<file path="config.mk">
export PLATFORM = asap7
export DESIGN_NAME = uart_tx
export DESIGN_NICKNAME = d
export VERILOG_FILES = /design/src/rtl/uart_pkg.sv /design/src/rtl/uart_baud_tick.sv /design/src/rtl/uart_tx.sv
export SDC_FILE = /design/constraint.sdc
export NUM_CORES = 1
export LEC_CHECK = 0
export BUFFER_PORTS_ARGS = -buffer_cell BUFx2_ASAP7_75t_R
export CAP_MARGIN = 20
export CORE_MARGIN = 2
export CORE_UTILIZATION = 35
export CORNER = TC
export DETAILED_ROUTE_END_ITERATION = 10
export HOLD_SLACK_MARGIN = 6.0
export PLACE_DENSITY_LB_ADDON = 0.12
export SYNTH_ARGS = -nofsm -noshare
export SYNTH_HDL_FRONTEND = slang
export SYNTH_HIERARCHICAL = 1
export SYNTH_MINIMUM_KEEP_SIZE = 0
export SYNTH_SLANG_ARGS = --single-unit
export TNS_END_PERCENT = 100
</file>
<file path="constraint.sdc">
# times in ps, capacitances in fF
create_clock -name clock -period 520 [get_ports clock]
set_input_delay 52 -clock clock [delete_from_list [all_inputs] [get_ports clock]]
set_output_delay 52 -clock clock [all_outputs]
set_load 2 [all_outputs]
</file>
<file path="src/rtl/uart_pkg.sv">
// Shared UART definitions: FSM state encodings (common with uart_rx) and
// bit-timing / parity helpers.
package uart_pkg;

    typedef enum logic [2:0] {
        ST_IDLE   = 3'd0,
        ST_START  = 3'd1,
        ST_DATA   = 3'd2,
        ST_STOP   = 3'd3,
        ST_PARITY = 3'd4
    } uart_state_e;

    function automatic int clks_per_bit(input int freq, input int baud);
        return freq / baud;
    endfunction

    function automatic logic even_parity(input logic [7:0] data);
        return ^data;
    endfunction

endpackage

</file>
<file path="src/rtl/uart_baud_tick.sv">
// Bit-period timer: registered one-cycle tick during the last clock of each
// bit period; clear holds the counter at zero.
module uart_baud_tick #(
    parameter int CLKS_PER_BIT = 868
) (
    input  logic clock,
    input  logic reset,
    input  logic clear,
    output logic tick
);

    localparam logic [15:0] LAST = 16'(CLKS_PER_BIT - 1);

    logic [15:0] cnt_q;
    logic [15:0] cnt_d;
    logic        tick_q;
    logic        tick_d;

    // Next count: wrap at the end of each bit period.
    always_comb begin
        cnt_d = cnt_q;
        if (clear) begin
            cnt_d = 16'd0;
        end else if (cnt_q == LAST) begin
            cnt_d = 16'd0;
        end else begin
            cnt_d = cnt_q + 16'd1;
        end
        tick_d = !clear && (cnt_d == LAST);
    end

    // Counter and tick registers.
    always_ff @(posedge clock or posedge reset) begin
        if (reset) begin
            cnt_q  <= 16'd0;
            tick_q <= 1'b0;
        end else begin
            cnt_q  <= cnt_d;
            tick_q <= tick_d;
        end
    end

    assign tick = tick_q;

endmodule

</file>
<file path="src/rtl/uart_tx.sv">
// UART transmitter, 8N1; define UART_TX_PARITY_EN for an extra even-parity bit.
// One byte per valid/ready handshake, all outputs registered.
module uart_tx
    import uart_pkg::*;
#(
    parameter int baud     = 115200,
    parameter int CLK_FREQ = 100_000_000
) (
    input  logic       clock,
    input  logic       reset,
    input  logic       i_data_valid,
    input  logic [7:0] i_data_byte,
    output logic       o_ready,
    output logic       o_tx,
    output logic       o_busy,
    output logic       o_done
);

    localparam int CLKS_PER_BIT = clks_per_bit(CLK_FREQ, baud);

    if (CLKS_PER_BIT < 2 || CLKS_PER_BIT > 65535) begin : g_bad_cpb
        $fatal(1, "uart_tx: CLKS_PER_BIT out of range 2..65535");
    end

    uart_state_e state_q, state_d;
    logic [2:0]  bit_idx_q, bit_idx_d;
    logic [7:0]  shift_q, shift_d;
    logic        tx_q, tx_d;
    logic        ready_q, ready_d;
    logic        busy_q, busy_d;
    logic        done_q, done_d;
    logic        accept_s;
    logic        clear_s;
    logic        tick_s;

    assign accept_s = i_data_valid && ready_q;
    assign clear_s  = (state_q == ST_IDLE);

    uart_baud_tick #(
        .CLKS_PER_BIT(CLKS_PER_BIT)
    ) u_baud_tick (
        .clock(clock),
        .reset(reset),
        .clear(clear_s),
        .tick (tick_s)
    );

    // Next state, then outputs decoded from the next state so they register in step.
    always_comb begin
        state_d   = state_q;
        bit_idx_d = bit_idx_q;
        shift_d   = shift_q;
        done_d    = 1'b0;
        case (state_q)
            ST_IDLE: begin
                if (accept_s) begin
                    shift_d   = i_data_byte;
                    bit_idx_d = 3'd0;
                    state_d   = ST_START;
                end else begin
                    state_d = ST_IDLE;
                end
            end
            ST_START: begin
                if (tick_s) begin
                    state_d = ST_DATA;
                end else begin
                    state_d = ST_START;
                end
            end
            ST_DATA: begin
                if (tick_s) begin
                    if (bit_idx_q == 3'd7) begin
                        bit_idx_d = 3'd0;
`ifdef UART_TX_PARITY_EN
                        state_d = ST_PARITY;
`else
                        state_d = ST_STOP;
`endif
                    end else begin
                        bit_idx_d = bit_idx_q + 3'd1;
                    end
                end else begin
                    state_d = ST_DATA;
                end
            end
`ifdef UART_TX_PARITY_EN
            ST_PARITY: begin
                if (tick_s) begin
                    state_d = ST_STOP;
                end else begin
                    state_d = ST_PARITY;
                end
            end
`endif
            ST_STOP: begin
                if (tick_s) begin
                    state_d = ST_IDLE;
                    done_d  = 1'b1;
                end else begin
                    state_d = ST_STOP;
                end
            end
            default: begin
                state_d = ST_IDLE;
            end
        endcase

        case (state_d)
            ST_IDLE:   tx_d = 1'b1;
            ST_START:  tx_d = 1'b0;
            ST_DATA:   tx_d = shift_d[bit_idx_d];
`ifdef UART_TX_PARITY_EN
            ST_PARITY: tx_d = even_parity(shift_d);
`endif
            ST_STOP:   tx_d = 1'b1;
            default:   tx_d = 1'b1;
        endcase
        ready_d = (state_d == ST_IDLE);
        busy_d  = (state_d != ST_IDLE);
    end

    // State and registered outputs; reset abandons any frame with the line high.
    always_ff @(posedge clock or posedge reset) begin
        if (reset) begin
            state_q   <= ST_IDLE;
            bit_idx_q <= 3'd0;
            shift_q   <= 8'd0;
            tx_q      <= 1'b1;
            ready_q   <= 1'b1;
            busy_q    <= 1'b0;
            done_q    <= 1'b0;
        end else begin
            state_q   <= state_d;
            bit_idx_q <= bit_idx_d;
            shift_q   <= shift_d;
            tx_q      <= tx_d;
            ready_q   <= ready_d;
            busy_q    <= busy_d;
            done_q    <= done_d;
        end
    end

    assign o_tx    = tx_q;
    assign o_ready = ready_q;
    assign o_busy  = busy_q;
    assign o_done  = done_q;

endmodule

</file>
==> impl_metrics.yaml, run 1 <==
job:
  cap_viol_max_count: 0
power_and_ir_drop:
  p_total_uw: 97.3
  vdd_drop_max_mv: 1.09
  p_comb_share_pct: 5.7
  switching_share_pct: 33.1
  leakage_nw: 24.4
  powerDensity_mw_per_mm2: 3080
  p_sw_uw: 32.2
  clockPowerShare_pct: 42.6
  sequentialPowerShare_pct: 51.7
  p_int_uw: 65.0
yosys:
  synth_flop_cell: "DFFASRHQNx1"
  async_flop_share_pct: 100
  syn_area_per_cell_sq_um: 0.148
  syn_area_sq_um: 28.0
  yosys_warnings: 33
  ys_ff_latch: 34
  synthDistinctLibCells: 39
  seq_area_frac_synth_pct: 46.0
  synth_cells: 189
cells_and_area:
  diodes: 0
  multi_input_area_sq_um: 12.0
  mostFrequentLayoutCells: "34 x DFFASRHQNx1, 34 x TIEHIx1, 24 x INVx1"
  fin_nets: 241
  final_cells: 295
  regArea_sq_um: 12.9
  fin_util_pct: 41.2
  area_growth_pct: 12.6
  drive_gt1_share_pct: 26.8
  design_area_sq_um: 31.5
  fill_cells: 384
clocking:
  clock_sinks: 34
  htree_levels: 2
  worstSkewPairLatency_ps: 53
  postCtsHoldBufs: 0
  cts_setup_buffers: 0
  cts-buffers-inserted: 5
  clk_pin_slew_ps: 36
  cts_tree: "built"
  cts_resized: 0
  clock_path_buffers: 2
  clockRootBuffer: "BUFx2"
placed_design:
  place.gp.congestion: 0.558
  io_buffers: 14
  hpwlAfterDp_um: 355
  numPlacedInstances: 287
  pre_cts_ws_ps: 169
  place_area_sq_um: 30.9
floorplanning:
  placementRows: 32
  start_util_pct: 36.6
  core-area_sq_um: 76.5
  die_width_um: 12.9
  die_h_um: 12.9
  die_area_sq_um: 168
  ios: 15
critical_path:
  crit_path_top_delay_cell: "DFFASRHQNx1"
  crit_path_end: "o_tx$_DFF_PP1_"
  crit_chain: "INVx4 -> OR4x1 -> AO21x2 -> OR2x2 -> OA211x2 -> OR5x1 -> OA211x2"
  startpoint: "state_q[0]$_DFF_PP0_"
  cp_max_fo: 9
  r2r-start: "state_q[0]$_DFF_PP0_"
  endpoint_kind: "flip-flop"
  crit_arrival_ps: 408
  slowest_delay_ps: 94
  crit_required_ps: 567
  crit_path_start_kind: "flip-flop"
  r2r-end: "o_tx$_DFF_PP1_"
  r2r_slack_ps: 158
  reg2regPathDepth: 7
  crit_type: "reg -> reg"
  path_common_cell: "OA211x2"
detailed_routing:
  drcViolationCount: 0
  routed_wl_um: 473
  wl_per_cell_um: 1.60
  drt_iter0_drc: 50
  wl_m4_um: 26
  viasPerCell: 5.79
  first_pass_iters: 2
  ant_nets: 0
  vias: 1708
  drt-m2-wl_um: 224
  wl_m3_um: 205
timing:
  finalSetupViolations: 0
  report.final.hold_viol_count: 0
  clock_skew_ps: 5.72
  setup_ws_ps: 158
  tns_ps: 0
  final_max_slew_viol_count: 0
  period_needed_ps: 362
  rsz0062_at_grt: "no"
  fin_crit_sh_pct: 69.5
  whs_ps: 12.6
  clock.fmax_mhz: 2770
  tightest_slew_ps: 155
  relSlewSlack_pct: 51.6
status:
  outcome: "finished clean"
global_routing:
  grt_max_degree: 18
  grt_usage_pct: 3.60
  grt.overflow.total: 0
  first_global_vias: 1570
  grt_pass1_wl_um: 780
hold_path:
  hp-class: "in -> reg"
layout make-up:
class                   instances  share of cell area (%)
repair buffers                 14                    3.24
well taps                      64                    5.92
clock inverters                 2                   0.509
tie cells                      34                    4.72
clock buffers                   6                    1.39
flip-flops and latches         34                    40.9
multi-input cells             114                    38.2
inverters                      27                    5.18
synth_stat cells, types with 2 or more instances:
cell | n | area, sq um
BUFx4f | 2 | 0.233
OA21x2 | 5 | 0.510
OR5x1 | 4 | 0.467
AO21x2 | 2 | 0.204
BUFx2 | 3 | 0.219
AND2x2 | 8 | 0.700
DFFASRHQNx1 | 34 | 12.9
BUFx6f | 5 | 0.729
AND4x1 | 4 | 0.408
TIEHIx1 | 2 | 0.0875
OR2x2 | 5 | 0.437
BUFx3 | 2 | 0.175
OR4x1 | 6 | 0.612
NOR2x1 | 11 | 0.962
OAI21x1 | 5 | 0.583
NAND2x1 | 8 | 0.700
AO21x1 | 6 | 0.525
OA211x2 | 5 | 0.583
AND3x1 | 15 | 1.31
INVx1 | 24 | 1.05
OR3x1 | 11 | 0.962
XNOR2x2 | 5 | 0.802
logic make-up after synthesis:
logic type | count (synthesis) | synth area share [%]
flops | 34 | 46.0
compound gates | 29 | 12.3
simple gates | 78 | 26.6
buf+inv | 39 | 10.7
xor+xnor | 7 | 4.06
other cells | 2 | 0.312
state kept, by name, summed over array words and instances, names as in the netlist:
| name | count |
|---|---|
| u_baud_tick/tick | 1 |
| u_baud_tick/cnt_q | 16 |
| state_q | 2 |
| shift_q | 8 |
| bit_idx_q | 3 |
| o_busy | 1 |
| o_tx | 1 |
| o_done | 1 |
| o_ready | 1 |
metal layers:
layer | vias to the layer above | share of wire [%] | track usage, %
M5 | 0 | 3.4 | 1.19
M6 | 0 | 0 | 0
M3 | 61 | 43 | 6.19
M1 | 677 | - | -
M7 | - | 0 | 0
M4 | 15 | 5.5 | 1.40
M2 | 955 | 47 | 8.95
how the worst min path moves through the flow:
stage                          from                    to  slack [ps]  cells past startpoint
4_1_cts              i_data_byte[3]  shift_q[3]$_DFF_PP0_          11                      2
6_report             i_data_byte[3]  shift_q[3]$_DFF_PP0_          13                      2
3_5_place_dp   shift_q[2]$_DFF_PP0_  shift_q[2]$_DFF_PP0_          71                      2
2_1_floorplan        i_data_byte[3]  shift_q[3]$_DFF_PP0_          60                      1
5_1_grt              i_data_byte[3]  shift_q[3]$_DFF_PP0_           7                      2
3_3_place_gp   shift_q[2]$_DFF_PP0_  shift_q[2]$_DFF_PP0_          72                      2
critical path, delay by kind of cell (launching register included):
family                 cells  cell delay, ps
flip-flops                 1              94
AND/OR/NAND/NOR            3             133
buffers and inverters      1              15
AO/OA/AOI/OAI              3             111
power by group through the flow:
stage | combinational [mW] | sequential [mW] | clock, mW
final | 0.00553 | 0.0503 | 0.0414
after global routing | 0.00611 | 0.0503 | 0.0450
after CTS | 0.00551 | 0.0503 | 0.0422
after detailed placement | 0.00550 | 0.0522 | 0
after global placement | 0.00549 | 0.0522 | 0
after floorplan | 0.00365 | 0.0522 | 0
(Power assumes the default switching activity.)
==> run 2: changes to the inputs <==
--- a/config.mk
+++ b/config.mk
@@ -5,6 +5,7 @@
 export SDC_FILE = /design/constraint.sdc
 export NUM_CORES = 1
 export LEC_CHECK = 0
+export ABC_AREA = 1
 export BUFFER_PORTS_ARGS = -buffer_cell BUFx2_ASAP7_75t_R
 export CAP_MARGIN = 20
 export CORE_MARGIN = 2
==> constraint.sdc (replaced) <==
# times in ps, capacitances in fF
create_clock -name clock -period 370 [get_ports clock]
set_input_delay 37 -clock clock [delete_from_list [all_inputs] [get_ports clock]]
set_output_delay 37 -clock clock [all_outputs]
set_load 2 [all_outputs]
==> run 2 against run 1 <==
Net effect: count of clock-buffer cells in the layout is 1 lower; fmax is 23% higher; non-clock buffer count is 10 higher; sequential power is 43% higher; final cell count is 20% higher; largest cell class is now multi-input combinational cells; synthesized area is 14% higher; power is 45% higher; first-iteration DRC count is 16% higher; via count is 13% higher; core utilization is 1.3 points higher.
==> impl_metrics.yaml, run 2 <==
floorplanning:
  placementRows: 34
  die_width_um: 13.6
  ios: 15
  die_h_um: 13.6
  start_util_pct: 36.8
  core-area_sq_um: 86.8
  die_area_sq_um: 184
cells_and_area:
  drive_gt1_share_pct: 24.5
  diodes: 0
  top_register: "u_baud_tick/cnt_q"
  reg_top3: "u_baud_tick/cnt_q: 16 flops, shift_q: 8 flops, bit_idx_q: 3 flops"
  largest_reg_flops: 16
  design_area_sq_um: 36.9
  area_growth_pct: 15.3
  fin_nets: 296
  mostFrequentLayoutCells: "34 x DFFASRHQNx1, 34 x TIEHIx1, 33 x NOR2x1"
yosys:
  synthDistinctLibCells: 31
  synth.area.top_cells: "DFFASRHQNx1 40%, NOR2x1 9.0%, NAND2x1 8.5%, OAI21x1 5.8%, NAND3x1 5.5%"
  ys_ff_latch: 34
  synth_flop_cell: "DFFASRHQNx1"
  yosys_warnings: 33
  syn_area_sq_um: 32.0
  yosysTopAreaCell: "DFFASRHQNx1"
  syn_area_per_cell_sq_um: 0.140
  async_flop_share_pct: 100
  synth_cells: 229
  seq_area_frac_synth_pct: 40.3
  yosysMostFrequentCell: "DFFASRHQNx1"
  synth_top_area_share_pct: 40.3
  synth_commonest_cells: "34 x DFFASRHQNx1, 33 x NOR2x1, 31 x NAND2x1, 27 x INVx1, 16 x OAI21x1"
critical_path:
  endpoint_kind: "flip-flop"
  r2r-end: "u_baud_tick/tick$_DFF_PP0_"
  crit_path_top_delay_cell: "DFFASRHQNx1"
  crit_type: "reg -> reg"
  r2r_slack_ps: 76
  slowest_delay_ps: 86
  reg2regPathDepth: 8
  cp_max_fo: 5
  crit_path_start_kind: "flip-flop"
  crit_arrival_ps: 330
  crit_required_ps: 406
  crit_chain: "NOR2x2 -> NAND3x1 -> INVx1 -> NAND2x1 -> XOR2x2 -> OAI21x1 -> NAND2x2 -> NOR3x2"
  r2r-start: "u_baud_tick/cnt_q[2]$_DFF_PP0_"
detailed_routing:
  vias: 1931
  drcViolationCount: 0
  wl_m3_um: 247
  ant_nets: 0
  wl_per_cell_um: 1.55
  top_layer_used: "M5"
  drt-m2-wl_um: 255
  drt_iter0_drc: 58
  first_pass_iters: 2
  wl_m4_um: 27
  viasPerCell: 5.45
  routed_wl_um: 547
timing:
  setup_ws_ps: 76.4
  tns_ps: 0
  rsz0062_at_grt: "no"
  finalSetupViolations: 0
  fin_crit_sh_pct: 79.4
  clock.fmax_mhz: 3410
  report.final.hold_viol_count: 0
  tightest_slew_ps: 156
  final_max_slew_viol_count: 0
  clock_skew_ps: 5.22
  period_needed_ps: 294
  relSlewSlack_pct: 51.2
clocking:
  clock_sinks: 34
  clk_pin_slew_ps: 39
  htree_levels: 2
  cts_setup_buffers: 0
  cts-buffers-inserted: 5
  clockRootBuffer: "BUFx2"
  worstSkewPairLatency_ps: 55
  cts_tree: "built"
  clock_path_buffers: 2
placed_design:
  place_area_sq_um: 35.7
  place.gp.congestion: 0.544
  io_buffers: 14
  pre_cts_ws_ps: 80.6
  hpwlAfterDp_um: 426
global_routing:
  grt_pass1_wl_um: 905
  grt_usage_pct: 3.86
  first_global_vias: 1801
  grt.overflow.total: 0
  grt_max_degree: 18
job:
  cap_viol_max_count: 0
power_and_ir_drop:
  vdd_drop_max_mv: 1.05
  leakage_nw: 28.2
  powerDensity_mw_per_mm2: 3830
  p_total_uw: 141
status:
  outcome: "finished clean"
hold_path:
  hold_depth: 4
  min_from: "i_data_byte[2]"
  hp-class: "in -> reg"
  hold-path-endpoint: "shift_q[2]$_DFF_PP0_"
==> run 2: kinds of logic after synthesis <==
group,Yosys count,share of synthesized area [%]
xor+xnor,6,3.01
simple gates,105,34.2
other cells,2,0.274
compound gates,41,14.3
flops,34,40.3
buf+inv,41,7.85
==> run 2: timing repair <==
action	CTS	global route
hold buffers	7	1
resized for setup	0	0
endpoints found under the hold margin	7	1
==> run 2: layer usage <==
metal	track usage [%]	vias to the layer above
M4	1.29	14
M6	0	0
M7	0	-
M5	1.19	0
M3	6.72	50
M2	9.75	1083
M1	-	784
==> run 2: metrics by stage <==
step	hold slack (ps)	std cells	util, %
2_1_floorplan	44.1	261	-
3_3_place_gp	55.7	338	41.1
3_5_place_dp	56.3	338	41.1
4_1_cts	6.20	353	42.4
5_1_grt	12.3	354	42.5
6_report	14.3	354	42.5
==> run 2: worst max-delay path: cells and delay by family (launching register included) <==
kind                      cells  cell delay [ps]
buffers and inverters         1               23
xor gates and xnor gates      1               33
and+or+nand+nor               5              114
DFF                           1               86
AOI/OAI and AO/OA             1               18
==> run 2: layout make-up <==
type	instances	area, sq um
fillers	456	49.9
inverters	34	1.63
tie cells	34	1.49
multi-input cells	152	16.5
flip-flops and latches	34	12.9
well taps	68	1.98
repair buffers	24	1.78
clock inverters	3	0.248
clock buffers	5	0.365
==> run 2: how the worst max path moves through the flow <==
| stage | start | endpoint | cells after the start |
|---|---|---|---|
| detailed placement | u_baud_tick/cnt_q[2]$_DFF_PP0_ | u_baud_tick/tick$_DFF_PP0_ | 8 |
| finish | u_baud_tick/cnt_q[2]$_DFF_PP0_ | u_baud_tick/tick$_DFF_PP0_ | 8 |
| floorplan | state_q[0]$_DFF_PP0_ | u_baud_tick/tick$_DFF_PP0_ | 12 |
| global route | u_baud_tick/cnt_q[2]$_DFF_PP0_ | u_baud_tick/tick$_DFF_PP0_ | 8 |
| CTS | u_baud_tick/cnt_q[2]$_DFF_PP0_ | u_baud_tick/tick$_DFF_PP0_ | 8 |
| global placement | u_baud_tick/cnt_q[0]$_DFF_PP0_ | u_baud_tick/tick$_DFF_PP0_ | 8 |
==> run 2: where the power goes <==
part,switching [mW],total [mW],internal [mW]
clock network,0.0426,0.0604,0.0178
registers,0,0.0721,0.0721
logic,0.00606,0.00868,0.00260
==> run 3: changes to the inputs <==
--- a/config.mk
+++ b/config.mk
@@ -5,7 +5,7 @@
 export SDC_FILE = /design/constraint.sdc
 export NUM_CORES = 1
 export LEC_CHECK = 0
-export ABC_AREA = 1
+export ABC_AREA = 0
 export BUFFER_PORTS_ARGS = -buffer_cell BUFx2_ASAP7_75t_R
 export CAP_MARGIN = 20
 export CORE_MARGIN = 2
==> constraint.sdc (replaced) <==
# times in ps, capacitances in fF
create_clock -name clock -period 290 [get_ports clock]
set_input_delay 29 -clock clock [delete_from_list [all_inputs] [get_ports clock]]
set_output_delay 29 -clock clock [all_outputs]
set_load 2 [all_outputs]
==> run 3 against run 2 <==
Net effect: final cell count decreased by 5.4%; power up 41%; hold slack lost 4.5 ps; first-iteration DRC count is 34% lower; the run now ends with negative setup slack unresolved; routed wire length fell by 9.9%; sequential power grew 25%; combinational power up 35%; register-to-register slack worse by 110 ps; clock power up 60%; non-clock buffer count increased by 30; highest routed layer unchanged; fmax decreased by 8.0%.
==> impl_metrics.yaml, run 3 (synthesized netlist as in run 1, its figures left out) <==
global_routing:
  grt_usage_pct: 3.75
  grt.overflow.total: 0
  grt_pass1_wl_um: 809
  grt_max_degree: 18
  first_global_vias: 1647
power_and_ir_drop:
  p_sw_uw: 52.7
  sequentialPowerShare_pct: 45.4
  p_int_uw: 146
  vdd_drop_max_mv: 2.83
  p_comb_share_pct: 5.9
  powerDensity_mw_per_mm2: 5610
  clockPowerShare_pct: 48.7
  switching_share_pct: 26.5
  leakage_nw: 32.7
timing:
  rsz0062_at_grt: "yes"
  clock.fmax_mhz: 3130
  setup_ws_ps: -29.1
  period_needed_ps: 319
  final_max_slew_viol_count: 0
  tightest_slew_ps: 141
  fin_crit_sh_pct: 110
  finalSetupViolations: 1
  report.final.hold_viol_count: 0
  whs_ps: 9.73
  relSlewSlack_pct: 55.8
  clock_skew_ps: 5.42
detailed_routing:
  drcViolationCount: 0
  wl_per_cell_um: 1.47
  routed_wl_um: 493
  first_pass_iters: 4
  vias: 1859
  viasPerCell: 5.55
  drt_iter0_drc: 38
  ant_nets: 0
cells_and_area:
  diodes: 0
  fill_cells: 414
  area_growth_pct: 26.7
  multi_input_area_sq_um: 12.2
  top_register: "u_baud_tick/cnt_q"
  fin_util_pct: 46.4
  reg_top3: "u_baud_tick/cnt_q: 16 flops, shift_q: 8 flops, bit_idx_q: 3 flops"
  regArea_sq_um: 12.9
  fin_nets: 281
  mostFrequentLayoutCells: "34 x DFFASRHQNx1, 34 x TIEHIx1, 31 x BUFx3"
  drive_gt1_share_pct: 38.4
  largest_reg_flops: 16
placed_design:
  pre_cts_ws_ps: -25.1
  hpwlAfterDp_um: 380
  io_buffers: 14
  place.gp.congestion: 0.557
clocking:
  clk_pin_slew_ps: 32
  clock_path_buffers: 2
  worstSkewPairLatency_ps: 51
  cts-buffers-inserted: 5
  htree_levels: 2
  clock_sinks: 34
  cts_tree: "built"
  clockRootBuffer: "BUFx2"
critical_path:
  cp_max_fo: 5
  crit_required_ps: 340
  crit_type: "reg -> reg"
  crit_arrival_ps: 369
  crit_path_start_kind: "flip-flop"
  endpoint_kind: "flip-flop"
floorplanning:
  core-area_sq_um: 76.5
  ios: 15
  die_area_sq_um: 168
  die_width_um: 12.9
  placementRows: 32
  start_util_pct: 36.6
  die_h_um: 12.9
hold_path:
  hp-class: "in -> async"
status:
  outcome: "complete, but fails checks"
  violations: "negative setup slack"
job:
  cap_viol_max_count: 0
-- run 3: cell type report --
class	instances	share of cell area, %
multi-input cells	114	34.3
well taps	64	5.26
inverters	27	4.60
clock buffers	8	2.51
tie cells	34	4.19
repair buffers	54	12.8
flip-flops and latches	34	36.3
-- run 3: worst paths after layout --
| path | startpoint | endpoint | slack (ps) | cells past startpoint |
|---|---|---|---|---|
| setup / recovery | state_q[1]$_DFF_PP0_ | o_tx$_DFF_PP1_ | -29 | 6 |
| min in group clock | i_data_byte[6] | shift_q[6]$_DFF_PP0_ | 10 | 3 |
| setup reg to reg | state_q[1]$_DFF_PP0_ | o_tx$_DFF_PP1_ | -29 | 6 |
| hold reg to reg | shift_q[0]$_DFF_PP0_ | shift_q[0]$_DFF_PP0_ | 70 | 2 |
| max in group asynchronous | reset | shift_q[2]$_DFF_PP0_ | 211 | 4 |
| hold / removal | reset | bit_idx_q[0]$_DFF_PP0_ | 10 | 3 |
-- run 3: per-layer routing --
| metal | part of all wire (%) | wire length, um | GRT usage (%) |
|---|---|---|---|
| M7 | 0 | 0 | 0 |
| M6 | 0 | 0 | 0 |
| M5 | 2.2 | 11 | 1.10 |
| M4 | 6.1 | 30 | 1.43 |
| M3 | 44 | 217 | 6.35 |
| M2 | 47 | 234 | 9.62 |
-- run 3: power groups by stage --
| stage | Sequential (mW) | Combinational [mW] | Clock [mW] |
|---|---|---|---|
| floorplan | 0.0935 | 0.00652 | 0 |
| global placement | 0.0935 | 0.0101 | 0 |
| finish | 0.0903 | 0.0117 | 0.0968 |
| CTS | 0.0903 | 0.0113 | 0.0997 |
| detailed placement | 0.0935 | 0.0101 | 0 |
| global route | 0.0902 | 0.0128 | 0.104 |
-- run 3: through the flow --
stage | power (mW) | cell area [sq um] | cells | setup TNS, ps
6_report | 0.199 | 35.5 | 335 | -29.1
4_1_cts | 0.201 | 35.0 | 330 | -24.4
5_1_grt | 0.207 | 35.5 | 335 | -37.8
3_5_place_dp | 0.104 | 33.6 | 315 | -25.1
3_3_place_gp | 0.104 | 33.6 | 315 | -24.3
2_1_floorplan | 0.100 | 29.5 | 221 | -37.4
-- run 3: worst max-delay path: stages (launching register included) --
cell         delay [ps]
DFFASRHQNx1          82
OA211x2              49
OR3x1                43
OR3x1                36
OA221x2              26
OR5x1                45
OA211x2              36
-- run 3: what timing repair did --
action / CTS / global route
pin swaps: 8 / 5
resized for setup: 0 / 2
setup endpoints to repair: 2 / 3
hold buffers: 5 / 2
hold endpoints to repair: 13 / 2
setup buffers: 2 / 3
